$ cat config.mk
export PLATFORM = ihp-sg13g2
export DESIGN_NAME = hvac_sequencer
export DESIGN_NICKNAME = d
export VERILOG_FILES = /design/src/rtl/hvac_pkg.sv /design/src/rtl/hvac_tick_timer.sv /design/src/rtl/hvac_sequencer.sv
export SDC_FILE = /design/constraint.sdc
export NUM_CORES = 1
export LEC_CHECK = 0
export ABC_AREA = 1
export ABC_CLOCK_PERIOD_IN_PS = 2500
export BUFFER_PORTS_ARGS = -buffer_cell sg13g2_buf_2
export CAP_MARGIN = 0
export CORE_ASPECT_RATIO = 1.25
export CORE_MARGIN = 24
export CORE_UTILIZATION = 57
export DETAILED_ROUTE_END_ITERATION = 16
export PLACE_DENSITY_LB_ADDON = 0.12
export SYNTH_ARGS = -nofsm -noshare
export SYNTH_HDL_FRONTEND = slang
export SYNTH_HIERARCHICAL = 1
export SYNTH_SLANG_ARGS = --single-unit
export TNS_END_PERCENT = 10
$ cat constraint.sdc
create_clock -name clk -period 2.5 [get_ports clk]
set_clock_uncertainty 0.1 [all_clocks]
set_input_delay 0.375 -clock clk [delete_from_list [all_inputs] [get_ports clk]]
set_output_delay 0.375 -clock clk [all_outputs]
set_load 0.02 [all_outputs]
$ cat src/rtl/hvac_pkg.sv
// hvac_pkg: shared state encoding and widths for the HVAC sequencer
package hvac_pkg;
  localparam int TW = 8;
  localparam int RW = 16;
  typedef enum logic [2:0] {
    S_IDLE  = 3'd0,
    S_HEAT  = 3'd1,
    S_COOL  = 3'd2,
    S_PURGE = 3'd3,
    S_LOCK  = 3'd4
  } state_t;
endpackage

$ cat src/rtl/hvac_tick_timer.sv
// hvac_tick_timer: saturating tick counter, cleared on every state change
import hvac_pkg::*;
module hvac_tick_timer (
  input  logic          clk,
  input  logic          reset,
  input  logic          clear,
  input  logic          tick,
  output logic [TW-1:0] count,
  output logic          saturated
);
  assign saturated = &count;
  // clear has priority over a coincident tick so a new state always starts at 0
  always_ff @(posedge clk)
    if (reset || clear) count <= '0;
    else if (tick && !saturated) count <= count + 1'b1;
endmodule

$ cat src/rtl/hvac_sequencer.sv
// hvac_sequencer: heat/cool equipment sequencer with min-on, purge and lockout timing
import hvac_pkg::*;
module hvac_sequencer #(
  parameter int MIN_ON  = 3,
  parameter int MIN_OFF = 4,
  parameter int PURGE   = 2
) (
  input  logic          clk,
  input  logic          reset,
  input  logic          tick,
  input  logic          heat_req,
  input  logic          cool_req,
  output logic          furnace_on,
  output logic          compressor_on,
  output logic          fan_on,
  output logic          req_conflict,
  output logic [2:0]    state,
  output logic [RW-1:0] run_count
);
  localparam logic [TW-1:0] ON_T  = TW'(MIN_ON);
  localparam logic [TW-1:0] OFF_T = TW'(MIN_OFF);
  localparam logic [TW-1:0] PG_T  = TW'(PURGE);
  state_t        st, nxt;
  logic [TW-1:0] cnt;
  logic          sat;
  logic          on_ok, off_ok, pg_ok;
  assign state  = st;
  assign on_ok  = sat || cnt >= ON_T;
  assign off_ok = sat || cnt >= OFF_T;
  assign pg_ok  = sat || cnt >= PG_T;
  hvac_tick_timer u_timer (
    .clk      (clk),
    .reset    (reset),
    .clear    (nxt != st),
    .tick     (tick),
    .count    (cnt),
    .saturated(sat)
  );
  // next-state decode; the opposite demand is ignored while running
  always_comb begin
    nxt = S_LOCK;
    case (st)
      S_IDLE:  nxt = (heat_req && !cool_req) ? S_HEAT : (cool_req && !heat_req) ? S_COOL : S_IDLE;
      S_HEAT:  nxt = (!heat_req && on_ok) ? S_PURGE : S_HEAT;
      S_COOL:  nxt = (!cool_req && on_ok) ? S_PURGE : S_COOL;
      S_PURGE: nxt = pg_ok ? S_LOCK : S_PURGE;
      S_LOCK:  nxt = off_ok ? S_IDLE : S_LOCK;
      default: nxt = S_LOCK;
    endcase
  end
  // state and drives update on the same edge so outputs always match state
  always_ff @(posedge clk)
    if (reset) begin
      st            <= S_LOCK;
      furnace_on    <= 1'b0;
      compressor_on <= 1'b0;
      fan_on        <= 1'b0;
      req_conflict  <= 1'b0;
      run_count     <= '0;
    end else begin
      st            <= nxt;
      furnace_on    <= nxt == S_HEAT;
      compressor_on <= nxt == S_COOL;
      fan_on        <= nxt inside {S_HEAT, S_COOL, S_PURGE};
      req_conflict  <= st == S_IDLE && heat_req && cool_req;
      if (st == S_IDLE && nxt inside {S_HEAT, S_COOL} && !(&run_count))
        run_count <= run_count + 1'b1;
    end
endmodule
$ cat ihp-sg13g2_excerpts/config.mk
# Excerpt of ihp-sg13g2/config.mk
# The design's config.mk overrides what is set with ?=.
export DONT_USE_CELLS += \
sg13g2_lgcp_1 \
sg13g2_sighold \
sg13g2_slgcp_1 \
sg13g2_dfrbp_2
export IO_PLACER_V ?= Metal2
export IO_PLACER_H ?= Metal3
export MIN_ROUTING_LAYER    ?= Metal2
export MAX_ROUTING_LAYER    ?= Metal5
$ cat ihp-sg13g2_excerpts/tech.lef
# Excerpt of ihp-sg13g2/lef/sg13g2_tech.lef
LAYER Metal2
  TYPE ROUTING ;
  DIRECTION VERTICAL ;
  PITCH 0.48 ;
  WIDTH 0.20 ;
END Metal2
LAYER Metal3
  TYPE ROUTING ;
  DIRECTION HORIZONTAL ;
  PITCH 0.42 ;
  WIDTH 0.20 ;
END Metal3
LAYER Metal4
  TYPE ROUTING ;
  DIRECTION VERTICAL ;
  PITCH 0.48 ;
  WIDTH 0.20 ;
END Metal4
LAYER Metal5
  TYPE ROUTING ;
  DIRECTION HORIZONTAL ;
  PITCH 0.42 ;
  WIDTH 0.20 ;
END Metal5
# Excerpt of ihp-sg13g2/lef/sg13g2_stdcell.lef
SITE CoreSite
  CLASS CORE ;
  SIZE 0.48 BY 3.78 ;
END CoreSite
$ cat ihp-sg13g2_excerpts/setRC.tcl
# Excerpt of ihp-sg13g2/setRC.tcl
# Resistance in kohm and capacitance in pF, per um of wire. Final timing uses extracted values instead.
set_layer_rc -layer Metal2 -resistance 2.53519E-03 -capacitance 1.69121E-04
set_layer_rc -layer Metal3 -resistance 1.54329E-03 -capacitance 1.82832E-04
set_layer_rc -layer Metal4 -resistance 6.31424E-04 -capacitance 1.66454E-04
set_layer_rc -layer Metal5 -resistance 6.84051E-04 -capacitance 8.57431E-05
set_wire_rc -signal -resistance 2.07259E-03 -capacitance 1.73072E-04
set_wire_rc -clock -resistance 2.48603E-03 -capacitance 1.44812E-04
$ cat ihp-sg13g2_excerpts/cells.lib
/* Excerpt of the cell library that the flow read, with its values unchanged. It holds, for a
   selection of cell families, the type with the most instances after synthesis (run 1). Some cells
   of the worst setup path after synthesis (run 1) are included. Delay tables are given for some
   arcs of that path. Further tables are examples, with their first few index points only.
   Everything else is left out. */
/* ihp-sg13g2/lib/sg13g2_stdcell_typ_1p20V_25C.lib */
library (sg13g2_stdcell_typ_1p20V_25C) {
  delay_model : table_lookup;
  capacitive_load_unit (1,pf);
  leakage_power_unit : "1pW";
  time_unit : "1ns";
  voltage_unit : "1V";
  nom_temperature : 25;
  nom_voltage : 1.2;
  operating_conditions (sg13g2_stdcell_typ_1p20V_25C) {
    process : 1;
    temperature : 25;
    voltage : 1.2;
  }
  lu_table_template (TIMING_DELAY_7x7ds1) {
    variable_1 : input_net_transition;
    variable_2 : total_output_net_capacitance;
  }
  power_lut_template (passive_POWER_7x1ds1) {
    variable_1 : input_transition_time;
  }
  cell (sg13g2_dfrbpq_1) {
    area : 48.9888;
    cell_leakage_power : 510.516;
    pin (Q) {
      direction : "output";
      function : "IQ";
      timing () {
        related_pin : "CLK";
        timing_sense : non_unate;
        timing_type : rising_edge;
        cell_rise (TIMING_DELAY_7x7ds1) {
          index_1 ("0.0186, 0.0966, 0.174, 0.3294, 0.6408, 1.263, 2.5074");
          index_2 ("0.001, 0.0234, 0.039, 0.0648, 0.108, 0.18, 0.3");
          values ( \
            "0.156312, 0.221556, 0.264872, 0.336742, 0.456284, 0.655461, 0.98727", \
            "0.193883, 0.259702, 0.303134, 0.374646, 0.494267, 0.693571, 1.02603", \
            "0.219552, 0.28525, 0.328671, 0.400172, 0.519756, 0.718981, 1.05283", \
            "0.258003, 0.323679, 0.367198, 0.438686, 0.558207, 0.75734, 1.0894", \
            "0.313349, 0.378983, 0.422406, 0.494019, 0.613563, 0.812697, 1.14462", \
            "0.389671, 0.455303, 0.498808, 0.570266, 0.689911, 0.889149, 1.22102", \
            "0.492522, 0.55849, 0.601935, 0.673454, 0.793027, 0.992345, 1.32417" \
          );
        }
      }
    }
    pin (CLK) {
      direction : "input";
      capacitance : 0.00276968;
      internal_power () {
        rise_power (passive_POWER_7x1ds1) {
          index_1 ("0.0186, 0.0966, 0.174");
          values ( \
            "0.0110468, 0.0106605, 0.0106869" \
          );
        }
      }
    }
    pin (D) {
      direction : "input";
      capacitance : 0.00141962;
    }
    pin (RESET_B) {
      direction : "input";
      capacitance : 0.00508666;
    }
    ff (IQ,IQN) {
      clear : "RESET_B'";
      clocked_on : "CLK";
      next_state : "D";
    }
  }
  cell (sg13g2_inv_1) {
    area : 5.4432;
    cell_leakage_power : 63.0032;
    pin (Y) {
      direction : "output";
      function : "!(A)";
    }
    pin (A) {
      direction : "input";
      capacitance : 0.00286745;
    }
  }
  cell (sg13g2_nand2_1) {
    area : 7.2576;
    cell_leakage_power : 81.2456;
    pin (Y) {
      direction : "output";
      function : "!(A*B)";
      timing () {
        related_pin : "B";
        timing_sense : negative_unate;
        timing_type : combinational;
        cell_rise (TIMING_DELAY_7x7ds1) {
          index_1 ("0.0186, 0.0966, 0.174, 0.3294, 0.6408, 1.263, 2.5074");
          index_2 ("0.001, 0.0234, 0.039, 0.0648, 0.108, 0.18, 0.3");
          values ( \
            "0.0264791, 0.090237, 0.133536, 0.204924, 0.324401, 0.523744, 0.855106", \
            "0.0522366, 0.133473, 0.178013, 0.249646, 0.36911, 0.568743, 0.899858", \
            "0.0659379, 0.1681, 0.217453, 0.29175, 0.411651, 0.610547, 0.942475", \
            "0.0840519, 0.222351, 0.284003, 0.369849, 0.497313, 0.699015, 1.03054", \
            "0.106256, 0.301444, 0.384298, 0.495999, 0.649235, 0.869541, 1.20945", \
            "0.131124, 0.403961, 0.522651, 0.673976, 0.877915, 1.15026, 1.53505", \
            "0.154918, 0.530652, 0.699457, 0.919187, 1.20134, 1.57142, 2.06205" \
          );
        }
      }
    }
    pin (A) {
      direction : "input";
      capacitance : 0.00288593;
    }
    pin (B) {
      direction : "input";
      capacitance : 0.00297812;
    }
  }
  cell (sg13g2_nor2_1) {
    area : 7.2576;
    cell_leakage_power : 82.9235;
    pin (Y) {
      direction : "output";
      function : "!(A+B)";
    }
    pin (A) {
      direction : "input";
      capacitance : 0.00304068;
    }
    pin (B) {
      direction : "input";
      capacitance : 0.00291906;
    }
  }
}
# Yosys cells after proc, flatten, opt, wreduce, memory -nomap -nowiden
# Cells that the tools add are included.
# word_totals
ff_bits	31
in_bits	5
wordCells	49
# classes
add_sub_neg	2
order_cmp	3
eq_ne	8
mux	7
reduce_logical	22
# ops
operator	n
$add 16x1->16 const B	1
$ge 8x2->1 const B	2
$reduce_and 16->1	1
$pmux 3 s5	1
$eq 3x2->1 const B	4
$logic_and 1x1->1	9
$add 8x1->8 const B	1
$ge 8x3->1 const B	1
$reduce_and 8->1	1
$eq 3x1->1 const B	2
$mux 2	3
$mux 3	2
$logic_not 1->1	4
$logic_or 1x1->1	4
$eq 3x3->1 const B	1
$logic_not 3->1	1
$ne 3x3->1	1
$reduce_bool 3->1	1
$reduce_bool 2->1	1
$mux 1	1

# Logic depth before layout (Yosys ltp)
# Gate-level depths: netlist (run 1).
# depth
depth_word	9
ltp_mapped	19
ltp_nobuf	19

# By module
# Netlist (run 1), hierarchy kept.
# modules_own_cells
module	n_inst	cells_each	area_each_um2
hvac_sequencer	1	176	2492.9
hvac_tick_timer	1	56	796.5

# Worst setup path after synthesis (run 1)
# No wires, ideal clock.
# synth_timing
path_type	register to register
startpoint	reg u_timer.count[1]
endpoint	reg run_count[10]
setup_time_ns	0.126
arrival_time_ns	1.715
slack_ns	0.559
stages_incl_launch_ff	17
path_buffers	1
period_less_slack_ns	1.941
path_cell_list	dfrbpq_1 nand2_2 nor3_2 nand4_1 inv_1 nor2_1 nand2_1 nor2_1 o21ai_1 nand2_1 a21oi_1 nor2_1 nand2b_1 a21oi_2 buf_1 nand3_1 a21oi_1
# synth_between
elab_chain_len	9
word_cells_on_any_way	19
# synth_rtl
item	line	source
start: declaration	hvac_tick_timer.sv:8	output logic [TW-1:0] count,
start signal: assignment	hvac_tick_timer.sv:15	else if (tick && !saturated) count <= count + 1'b1;
$reduce_and 8->1 *	hvac_tick_timer.sv:11	assign saturated = &count;
net sat	hvac_sequencer.sv:25	logic sat;
$logic_or 1x1->1	hvac_sequencer.sv:28	assign on_ok = sat || cnt >= ON_T;
$logic_and 1x1->1, on equally long branches	hvac_sequencer.sv:45, hvac_sequencer.sv:44	
$mux 1 / $mux 2 (equally long branches)	hvac_sequencer.sv:45, hvac_sequencer.sv:44	
$pmux 3 s5 *	hvac_sequencer.sv:42	case (st)
$eq 3x1->1 / $eq 3x2->1 (equally long branches)	hvac_sequencer.sv:66	if (st == S_IDLE && nxt inside {S_HEAT, S_COOL} && !(&run_count))
$reduce_bool 2->1 *	hvac_sequencer.sv:66	
$logic_and 1x1->1 * (2 in a row)	hvac_sequencer.sv:66	
end signal: assignment	hvac_sequencer.sv:67	run_count <= run_count + 1'b1;
end: declaration	hvac_sequencer.sv:18	output logic [RW-1:0] run_count
# The timed path passes the listed nets; every way through them passes the cells marked *.
# A chain may end at the register's enable or synchronous reset.

# Worst setup path in the final report (run 1)
# layout_timing
startpoint	reg u_timer.count[3]
endpoint	reg run_count[1]
# Same word-level chain as after synthesis.

# The excerpt's cells in the synthesized netlist (run 1)
# synth_cell_usage
cell_type	n	area_um2
nand2_1	41	297.6
dfrbpq_1	31	1518.7
nor2_1	28	203.2
inv_1	26	141.5
types not in the excerpt (21)	106	1128.5
all cells	232	3289.5

# Worst setup path after synthesis (run 1), arc by arc
# No wires, ideal clock.
# synth_launch
path_type	register to register
launch_clock_arrival_ns	0.0000
# synth_arcs
cell_type	pins	edge_in_out	input_transition_ns	output_load_pF	arc_delay_ns	out_arrival_ns
dfrbpq_1	CLK to Q	rise to rise	0.0000	0.0153	0.1890	0.1890
nand2_2	B to Y	rise to fall	0.0722	0.0189	0.0923	0.2813
nor3_2	C to Y	fall to rise	0.0742	0.0080	0.0952	0.3766
nand4_1	A to Y	rise to fall	0.0940	0.0226	0.2617	0.6383
inv_1	A to Y	fall to rise	0.2765	0.0030	0.0698	0.7080
nor2_1	A to Y	rise to fall	0.0615	0.0029	0.0448	0.7528
nand2_1	B to Y	fall to rise	0.0284	0.0030	0.0356	0.7884
nor2_1	B to Y	rise to fall	0.0275	0.0119	0.0510	0.8395
o21ai_1	B1 to Y	fall to rise	0.0480	0.0059	0.0536	0.8931
nand2_1	A to Y	rise to fall	0.0950	0.0030	0.0627	0.9558
a21oi_1	A1 to Y	fall to rise	0.0443	0.0059	0.0849	1.0407
nor2_1	B to Y	rise to fall	0.0784	0.0108	0.0690	1.1098
nand2b_1	A_N to Y	fall to fall	0.0507	0.0087	0.1091	1.2188
a21oi_2	A1 to Y	fall to rise	0.0708	0.0268	0.1384	1.3573
buf_1	A to X	rise to rise	0.1376	0.0312	0.1823	1.5396
nand3_1	B to Y	rise to fall	0.1355	0.0030	0.1014	1.6410
a21oi_1	A2 to Y	fall to rise	0.0636	0.0014	0.0737	1.7147
# synth_capture
arrival_time_ns	1.7147
t_required_ns	2.2737
slack_ns	0.5590

==> flow_metrics.env, run 1 <==
export IMPL_synthXorXnorAreaFrac=0.0618
export IMPL_antennaDiodeCount=0
export IMPL_drtIter0Drc=92
export IMPL_routed_via_density=5.22
export IMPL_taps=0
export IMPL_min_period_over_period=0.887
export IMPL_synth_area_mux_share=0
export IMPL_r2r_cells=20
export IMPL_post_dp_cell_area_um2=3740
export IMPL_grt_max_degree=9
export IMPL_antenna_found_initial=0
export IMPL_synth_comb_area_leader="simple AND/OR/NAND/NOR gates"
export IMPL_p_clk_frac=0.260
export IMPL_cts_made_buffers=9
export IMPL_clk_latency_ns=0.22
export IMPL_p_leak_uw=0.109
export IMPL_cap_viol_max_count=0
export IMPL_ys_ff_latch=31
export IMPL_track_usage=0.0530
export IMPL_wl_metal2_um=3390
export IMPL_ir_worst_vdd_mv=3.43
export IMPL_critPathKind="flip-flop to flip-flop"
export IMPL_synth_simple_area_share=0.334
export IMPL_comb_power_share=0.030
export IMPL_rsz0062_at_grt="false"
export IMPL_r2r_start="u_timer/count[3]"
export IMPL_ios=28
export IMPL_start_util=0.612
export IMPL_min_from="reset"
export IMPL_setup_viol=0
export IMPL_syn_avg_cell_area_um2=14.2
export IMPL_firstDrtPassIters=4
export IMPL_die_area_um2=15400
export IMPL_rows=21
export IMPL_min_path_type="primary input to flip-flop"
export IMPL_slew_headroom=0.903
export IMPL_ant_nets=0
export IMPL_hold_violations=0
export IMPL_routabilityCongestion=0.485
export IMPL_clock_path_buffers=2
export IMPL_hpwl_um=4410
export IMPL_seq_area_um2=1520
export IMPL_cts_setup_buffers=0
export IMPL_cts_tree="done"
export IMPL_cts_resized=0
export IMPL_io_buffers=27
export IMPL_power_internal_uw=814
export IMPL_drc_errors=0
export IMPL_holdPathEnd="run_count[10]"
export IMPL_synth_compound_area_frac=0.0695
export IMPL_fmax_ghz=0.451
export IMPL_synth_top_cells_by_area="dfrbpq_1 46%, nand2_1 9.0%, nor2_1 6.2%"
export IMPL_crit_fanout=8
export IMPL_synth_area_um2=3290
export IMPL_synthFlopType="dfrbpq_1"
export IMPL_tightestPinTransition_ns=0.243
export IMPL_synthDistinctLibCells=25
export IMPL_p_seq_frac=0.710
export IMPL_area_growth_pct=17.9
export IMPL_status="completed"
export IMPL_setup_tns_ns=0
export IMPL_slew_violations=0
export IMPL_hold_path_depth=2
export IMPL_grt_pass1_vias=1544
export IMPL_htree_levels=3
export IMPL_cts_root_buf="buf_4"
export IMPL_yosysSeqAreaShare=0.462
export IMPL_p_sw_uw=138
export IMPL_synth_top_area_frac=0.462
export IMPL_die_h_um=133
export IMPL_r2r_end="run_count[1]"
export IMPL_synthCells=232
export IMPL_multi_input_comb_area_um2=1530
export IMPL_cp_required_ns=2.51
export IMPL_wl_metal3_um=2060
export IMPL_top_layer="Metal4"
export IMPL_dr_wl_metal4_um=155
export IMPL_ys_warn_count=4
export IMPL_num_fill_cells=272
export IMPL_ctsHoldBuffers=0
export IMPL_cts_sinks=31
export IMPL_route_vias_total=1570
export IMPL_final_nets=307
export IMPL_final_area_um2=3880
export IMPL_p_per_area_nw_per_um2=245
export IMPL_drive_above_1_share=0.186
export IMPL_swShare=0.145
export IMPL_clk_pin_slew_ns=0.04
export IMPL_end_kind="flip-flop"
export IMPL_wirelength_um=5600
export IMPL_grt_ovfl_total=0
export IMPL_fp_dieW_um=116
export IMPL_arrival_ns=2.23
export IMPL_rrSetupSlack_ns=0.28
export IMPL_yosys_area_top_type="dfrbpq_1"
export IMPL_coreArea_um2=5370
export IMPL_period_needed_ns=2.22
export IMPL_grt_pass1_wl_um=8980
export IMPL_routedWlPerCell_um=18.6
export IMPL_start_kind="flip-flop"
export IMPL_drv_fanout=0
[cell families after synthesis]
| family | after synthesis |
|---|---|
| AND/OR/NAND/NOR | 128 |
| AO/OA/AOI/OAI | 24 |
| other | 2 |
| flip-flops | 31 |
| buffers and inverters | 33 |
| XOR/XNOR | 14 |
[cells in the final DEF, fill, tap and decap left out]
cell type and count:
a21o_1 1, a21oi_1 14, a21oi_2 1, a22oi_1 1, buf_1 8, buf_2 27
buf_4 9, dfrbpq_1 31, inv_1 27, inv_2 1, inv_8 1, nand2_1 41
nand2_2 4, nand2b_1 7, nand3_1 21, nand4_1 4, nor2_1 28, nor2_2 9
nor2b_1 3, nor3_1 6, nor3_2 4, nor4_1 1, o21ai_1 7, tiehi 31
xnor2_1 14
[metal layers]
layer	global-route usage	vias up
Metal1	-	879
Metal2	0.157	654
Metal3	0.0658	37
Metal4	0.00153	0
Metal5	0	-
[cells in the mapped netlist, types with 6 or more instances]
cell type and n:
nand2_1 41, dfrbpq_1 31, nor2_1 28, inv_1 26, nand3_1 21, a21oi_1 14
xnor2_1 14, nor2_2 9, nand2b_1 7, o21ai_1 7, nor3_1 6
[power by group through the flow]
stage,sequential [uW],combinational (uW),clock (uW)
after floorplan,683,19.4,0
after global placement,683,27.6,0
after detailed placement,683,27.7,0
after CTS,675,27.7,259
after global routing,675,33.1,278
final,676,28.5,248
[worst max-delay path, cell delays in order, from the launching register on]
cell	delay, ns
dfrbpq_1	0.20
inv_1	0.09
nor3_2	0.07
nand4_1	0.06
inv_1	0.04
nor2_1	0.06
nand2_1	0.06
nor2_1	0.14
o21ai_1	0.10
nand2_1	0.05
nand2_1	0.07
nand2_1	0.04
nand2b_1	0.09
nor2b_1	0.12
nand2b_1	0.11
a21oi_2	0.13
buf_1	0.18
buf_1	0.19
nand3_1	0.12
nand2_1	0.05
nor2_1	0.03
[final cells by class]
class,instances,share of cell area
multi-input cells,166,0.394
clock buffers,9,0.0337
flip-flops and latches,31,0.391
inverters,28,0.0430
tie cells,31,0.0580
repair buffers,35,0.0781
clock inverters,1,0.00140
[metrics by stage]
stage	power [uW]	std cells	worst slack (ns)	util	hold WS, ns
CTS	962	301	0.291	0.722	0.210
global placement	710	291	0.365	0.697	0.203
finish	952	301	0.283	0.722	0.219
global route	986	301	0.0639	0.722	0.201
floorplan	702	261	0.559	-	0.187
detailed placement	711	291	0.338	0.697	0.213
[registers in the layout (all words and copies together) (netlist names)]
register	count
fan_on	1
run_count	16
req_conflict	1
state	3
furnace_on	1
compressor_on	1
u_timer/count	8
[worst max path at each step]
stage	to	from	slack, ns
final	run_count[1]	u_timer/count[3]	0.28
after global routing	run_count[5]	u_timer/count[3]	0.06
after CTS	run_count[8]	run_count[1]	0.29
after detailed placement	run_count[8]	run_count[1]	0.34
after global placement	run_count[5]	run_count[1]	0.37
after floorplan	run_count[10]	u_timer/count[1]	0.56
(Power assumes the default switching activity.)
==> run 2, diff against run 1 <==
Settings changed: SETUP_SLACK_MARGIN set to 0.3.
==> run 2 against run 1 <==
Effect of this change:
- sequential power about the same
- clock power about the same
- design area up 2.8%
- routed wire length up 5.1%
- total power up 0.24%
- sequential cell count unchanged
- highest routed layer unchanged
- first-iteration DRC count up 24%
- via count up 3.6%
- setup slack better by 0.084 ns
- die area unchanged
- cell count up 3.7%
- largest cell class unchanged
- global-route usage about the same
- critical endpoint is now run_count[4]
==> flow_metrics.env, run 2 (synthesis results as in run 1) <==
export IMPL_r2r_cells=18
export IMPL_clock_path_buffers=2
export IMPL_whs_ns=0.218
export IMPL_taps=0
export IMPL_coreArea_um2=5370
export IMPL_slew_violations=0
export IMPL_largest_register="run_count"
export IMPL_fp_dieW_um=116
export IMPL_setup_tns_ns=0
export IMPL_seq_area_um2=1520
export IMPL_grt_ovfl_total=0
export IMPL_wl_metal2_um=3560
export IMPL_num_fill_cells=264
export IMPL_die_h_um=133
export IMPL_ir_worst_vdd_mv=4.29
export IMPL_antenna_found_initial=0
export IMPL_start_kind="flip-flop"
export IMPL_holdPathEnd="run_count[10]"
export IMPL_drtIter0Drc=114
export IMPL_status="completed"
export IMPL_min_period_over_period=0.853
export IMPL_r2r_start="u_timer/count[1]"
export IMPL_ant_nets=0
export IMPL_final_common_cell="nand2_1"
export IMPL_antennaDiodeCount=0
export IMPL_grt_pass1_vias=1547
export IMPL_period_needed_ns=2.13
export IMPL_firstDrtPassIters=4
export IMPL_crit_fanout=8
export IMPL_ios=28
export IMPL_hpwl_um=4410
export IMPL_grt_max_degree=9
export IMPL_setup_viol=0
export IMPL_wl_metal3_um=2140
export IMPL_r2r_end="run_count[4]"
export IMPL_slew_headroom=0.920
export IMPL_arrival_ns=2.14
export IMPL_min_from="reset"
export IMPL_routedWlPerCell_um=18.9
export IMPL_drive_above_1_share=0.208
export IMPL_io_buffers=27
export IMPL_dr_wl_metal4_um=193
export IMPL_route_vias_total=1627
export IMPL_start_util=0.612
export IMPL_hold_path_depth=2
export IMPL_fin_cells=312
export IMPL_multi_input_comb_area_um2=1540
export IMPL_end_kind="flip-flop"
export IMPL_area_growth_pct=21.2
export IMPL_cts_root_buf="buf_4"
export IMPL_place_ws_ns=0.338
export IMPL_routabilityCongestion=0.485
export IMPL_rows=21
export IMPL_clk_latency_ns=0.22
export IMPL_cp_required_ns=2.51
export IMPL_fmax_ghz=0.469
export IMPL_hold_violations=0
export IMPL_wirelength_um=5890
export IMPL_routed_via_density=5.21
export IMPL_ctsHoldBuffers=0
export IMPL_place_inst=291
export IMPL_p_per_area_nw_per_um2=239
export IMPL_track_usage=0.0535
export IMPL_clk_pin_slew_ns=0.04
export IMPL_cts_made_buffers=9
export IMPL_cts_sinks=31
export IMPL_final_nets=318
export IMPL_tightestPinTransition_ns=0.201
export IMPL_min_path_type="primary input to flip-flop"
export IMPL_rrSetupSlack_ns=0.37
export IMPL_grt_pass1_wl_um=9040
export IMPL_critPathKind="flip-flop to flip-flop"
export IMPL_htree_levels=3
export IMPL_drc_errors=0
export IMPL_mostFrequentLayoutCells="41 x nand2_1, 32 x buf_2, 31 x dfrbpq_1, 31 x tiehi, 27 x inv_1"
export IMPL_p_leak_uw=0.104
export IMPL_setup_ws_ns=0.367
export IMPL_drv_fanout=0
export IMPL_rsz0062_at_grt="true"
export IMPL_largest_reg_flops=16
export IMPL_cap_viol_max_count=0
export IMPL_total_power_uw=954
export IMPL_die_area_um2=15400
export IMPL_cts_tree="done"
## run 2: cell types whose count changed in the layout (fill, tap and decap cells not counted)
cell | before | now
buf_1 | 8 | 13
nor2_1 | 28 | 25
nor2_2 | 9 | 12
buf_2 | 27 | 32
buf_4 | 9 | 10
## run 2: critical path, cell delays in order, from the launching register on
cell	delay, ns
dfrbpq_1	0.22
nand2_2	0.12
nor3_2	0.14
nand4_1	0.17
inv_1	0.06
nor2_1	0.04
nand2_1	0.05
nor2_2	0.05
o21ai_1	0.06
nand2_1	0.08
a21oi_1	0.13
nor2_2	0.08
nand2b_1	0.12
a21oi_2	0.14
buf_4	0.15
buf_2	0.12
nand3_1	0.09
nand2_1	0.05
nor2_1	0.04
## run 2: area by class of cell
class,count,area share
sequential,31,0.381
inverter,28,0.0419
clock inverter,1,0.00137
clock buffer,9,0.0328
tie,31,0.0564
timing repair buffer,46,0.100
multi-input combinational,166,0.386
## run 2: metrics by stage
step | cell area (um^2) | utilization
after global placement | 3740 | 0.697
after CTS | 3890 | 0.724
after floorplan | 3500 | -
after detailed placement | 3740 | 0.697
final | 3990 | 0.742
after global routing | 3990 | 0.742
## run 2: worst max-delay path by stage
stage                           from            end  slack, ns
floorplan           u_timer/count[1]  run_count[10]       0.56
global placement        run_count[1]   run_count[5]       0.37
detailed placement      run_count[1]   run_count[8]       0.34
CTS                 u_timer/count[3]   run_count[5]       0.31
global route        u_timer/count[1]   run_count[4]       0.21
finish              u_timer/count[1]   run_count[4]       0.37
## run 2: timing repair
action	CTS	global route
pin swaps	2	5
setup buffers	1	10
endpoints found under the setup margin	4	19
resized for setup	0	8
## run 2: where the power goes
part	total (uW)	internal (uW)	switching [uW]
Sequential	676	673	2.90
Clock	250	132	117
Combinational	29.1	8.52	20.5
Total	954	814	141
## run 2: metal layers
metal,track usage,share of wire
Metal2,0.159,0.60
Metal3,0.0658,0.36
Metal4,0.00153,0.033
Metal5,0,0
==> run 3, diff against run 2 <==
Settings changed: ABC_AREA 1 to unset.
==> run 3 against run 2 <==
Effect of this change:
- total power rose by 5.2%
- sequential share of layout area rose by 1.2 points
- via count fell by 0.68%
- routed wire length rose by 2.2%
- core utilization fell by 2.3 points
- hold slack improved by 0.010 ns
- sequential power rose by 2%
- non-clock buffer count fell by 10
- area after synthesis rose by 0.33%
- global-route usage rose by 0.32 points
- design area fell by 3.1%
==> flow_metrics.env, run 3 <==
export IMPL_p_leak_uw=0.107
export IMPL_critPathKind="flip-flop to flip-flop"
export IMPL_swShare=0.169
export IMPL_fmax_ghz=0.498
export IMPL_hold_violations=0
export IMPL_final_nets=282
export IMPL_ys_warn_count=4
export IMPL_cts_tree="done"
export IMPL_drc_errors=0
export IMPL_area_growth_pct=17.0
export IMPL_min_period_over_period=0.803
export IMPL_die_area_um2=15400
export IMPL_grt_ovfl_total=0
export IMPL_cts_made_buffers=9
export IMPL_routedWlPerCell_um=21.8
export IMPL_wirelength_um=6020
export IMPL_clk_latency_ns=0.22
export IMPL_routabilityCongestion=0.497
export IMPL_critPathBufInv=2
export IMPL_io_buffers=27
export IMPL_crit_fanout=8
export IMPL_ir_worst_vdd_mv=2.86
export IMPL_grt_pass1_wl_um=9760
export IMPL_routed_via_density=5.86
export IMPL_drive_above_1_share=0.138
export IMPL_fp_dieW_um=116
export IMPL_synthDistinctLibCells=28
export IMPL_htree_levels=3
export IMPL_route_vias_total=1616
export IMPL_synth_area_mux_share=0.0330
export IMPL_cp_common_cell="buf_1"
export IMPL_synth_area_um2=3300
export IMPL_p_per_area_nw_per_um2=260
export IMPL_cp_required_ns=2.50
export IMPL_start_util=0.614
export IMPL_ys_ff_latch=31
export IMPL_power_internal_uw=835
export IMPL_synthXorXnorAreaFrac=0.00440
export IMPL_die_h_um=133
export IMPL_fin_cells=276
export IMPL_track_usage=0.0567
export IMPL_arrival_ns=2.00
export IMPL_ctsHoldBuffers=0
export IMPL_cts_setup_buffers=0
export IMPL_firstDrtPassIters=4
export IMPL_grt_max_degree=9
export IMPL_yosys_area_top_type="dfrbpq_1"
export IMPL_cts_resized=0
export IMPL_total_power_uw=1000
export IMPL_setup_viol=0
export IMPL_hpwl_um=4710
export IMPL_slew_violations=0
export IMPL_whs_ns=0.229
export IMPL_wl_metal2_um=3490
export IMPL_cpMaxStageDelayCell="a22oi_1"
export IMPL_taps=0
export IMPL_p_sw_uw=169
export IMPL_synth_simple_area_share=0.318
export IMPL_syn_avg_cell_area_um2=15.7
export IMPL_min_path_type="primary input to flip-flop"
export IMPL_cap_viol_max_count=0
export IMPL_path_delay_family="simple AND/OR/NAND/NOR gates"
export IMPL_p_clk_frac=0.248
export IMPL_end_kind="flip-flop"
export IMPL_drtIter0Drc=148
export IMPL_wl_metal3_um=2370
export IMPL_yosysMostFrequentCell="dfrbpq_1"
export IMPL_cts_sinks=31
export IMPL_synth_compound_area_frac=0.133
export IMPL_largest_reg_flops=16
export IMPL_tightestPinTransition_ns=0.321
export IMPL_synth_comb_area_leader="simple AND/OR/NAND/NOR gates"
export IMPL_cts_root_buf="buf_4"
export IMPL_largest_register="run_count"
export IMPL_period_needed_ns=2.01
export IMPL_slew_headroom=0.872
export IMPL_synth_top_cells_by_area="dfrbpq_1 46%, a21oi_1 5.5%, o21ai_1 4.4%"
export IMPL_synthFlopType="dfrbpq_1"
export IMPL_ant_nets=0
export IMPL_start_kind="flip-flop"
export IMPL_ios=28
export IMPL_final_area_um2=3860
export IMPL_post_dp_cell_area_um2=3730
export IMPL_netlist_top_cells_count="31 x dfrbpq_1, 20 x a21oi_1, 17 x nor2_1, 16 x o21ai_1, 14 x nand2_1"
export IMPL_antenna_found_initial=0
export IMPL_clock_path_buffers=2
export IMPL_cpPeakStageDelay_ns=0.29
export IMPL_crit_chain="and4_1, nand3_1, nor2_1, nor3_1, nand4_1, a22oi_1, buf_1, buf_1, or3_1, a21oi_1"
export IMPL_p_seq_frac=0.686
export IMPL_status="completed"
export IMPL_mostFrequentLayoutCells="31 x dfrbpq_1, 31 x tiehi, 27 x buf_2"
export IMPL_synthCells=210
export IMPL_coreArea_um2=5370
export IMPL_grt_pass1_vias=1561
export IMPL_comb_power_share=0.066
export IMPL_drv_fanout=0
export IMPL_rsz0062_at_grt="false"
export IMPL_antennaDiodeCount=0
export IMPL_yosysSeqAreaShare=0.460
export IMPL_setup_tns_ns=0
export IMPL_place_inst=266
export IMPL_rows=21
export IMPL_dr_wl_metal4_um=148
export IMPL_synth_top_area_frac=0.460
export IMPL_clk_pin_slew_ns=0.04
==> run 3: changes by cell type in the layout (fill, tap and decap cells not counted), moves of 6 or more <==
cell | before | now
nand2b_1 | 7 | 1
mux2_1 | 0 | 6
and4_1 | 0 | 8
a21oi_1 | 14 | 20
o21ai_1 | 7 | 16
nor2_2 | 12 | 0
and3_1 | 0 | 8
inv_1 | 27 | 12
nand3_1 | 21 | 8
nor2_1 | 25 | 17
xnor2_1 | 14 | 0
or3_1 | 0 | 9
nand2_1 | 41 | 14
==> run 3: logic make-up (layout without fill, tap and decap cells) <==
| group | count (synthesis) | count (layout) |
|---|---|---|
| simple gates | 105 | 105 |
| flops | 31 | 31 |
| mux | 6 | 6 |
| xor+xnor | 1 | 1 |
| compound gates | 45 | 45 |
| other cells | 2 | 31 |
| buf+inv | 20 | 57 |
==> run 3: path summary, 6_finish.rpt <==
| path | from | endpoint | slack [ns] | cells past startpoint |
|---|---|---|---|---|
| setup / recovery | u_timer/count[6] | run_count[10] | 0.49 | 10 |
| hold / removal | heat_req | req_conflict | 0.23 | 2 |
| setup reg to reg | u_timer/count[6] | run_count[10] | 0.49 | 10 |
| hold reg to reg | run_count[11] | run_count[11] | 0.24 | 2 |
==> run 3: metrics by stage <==
step / setup WS [ns] / utilization
6_report: 0.493 / 0.719
5_1_grt: 0.311 / 0.719
4_1_cts: 0.538 / 0.719
3_3_place_gp: 0.613 / 0.694
3_5_place_dp: 0.550 / 0.694
2_1_floorplan: 0.868 / -
==> run 3: power by group through the flow <==
stage               registers (uW)  logic (uW)  clock network, uW
detailed placement             696        64.7                  0
global route                   689        74.5                283
floorplan                      700        40.8                  0
finish                         689        66.4                249
global placement               696        63.7                  0
CTS                            689        65.0                258
==> run 3: per-layer routing <==
| layer | track usage | vias up | share of wire |
|---|---|---|---|
| Metal1 | - | 883 | - |
| Metal2 | 0.160 | 705 | 0.58 |
| Metal3 | 0.0772 | 26 | 0.39 |
| Metal4 | 0.000916 | 2 | 0.025 |
| Metal5 | 0 | - | 0.0028 |
==> run 3: area by class of cell <==
class / instances / area (um^2)
clock inverter: 1 / 5.44
fill: 275 / 1510
multi-input combinational: 157 / 1610
sequential: 31 / 1520
timing repair buffer: 36 / 310
inverter: 11 / 59.9
tie: 31 / 225
clock buffer: 9 / 131
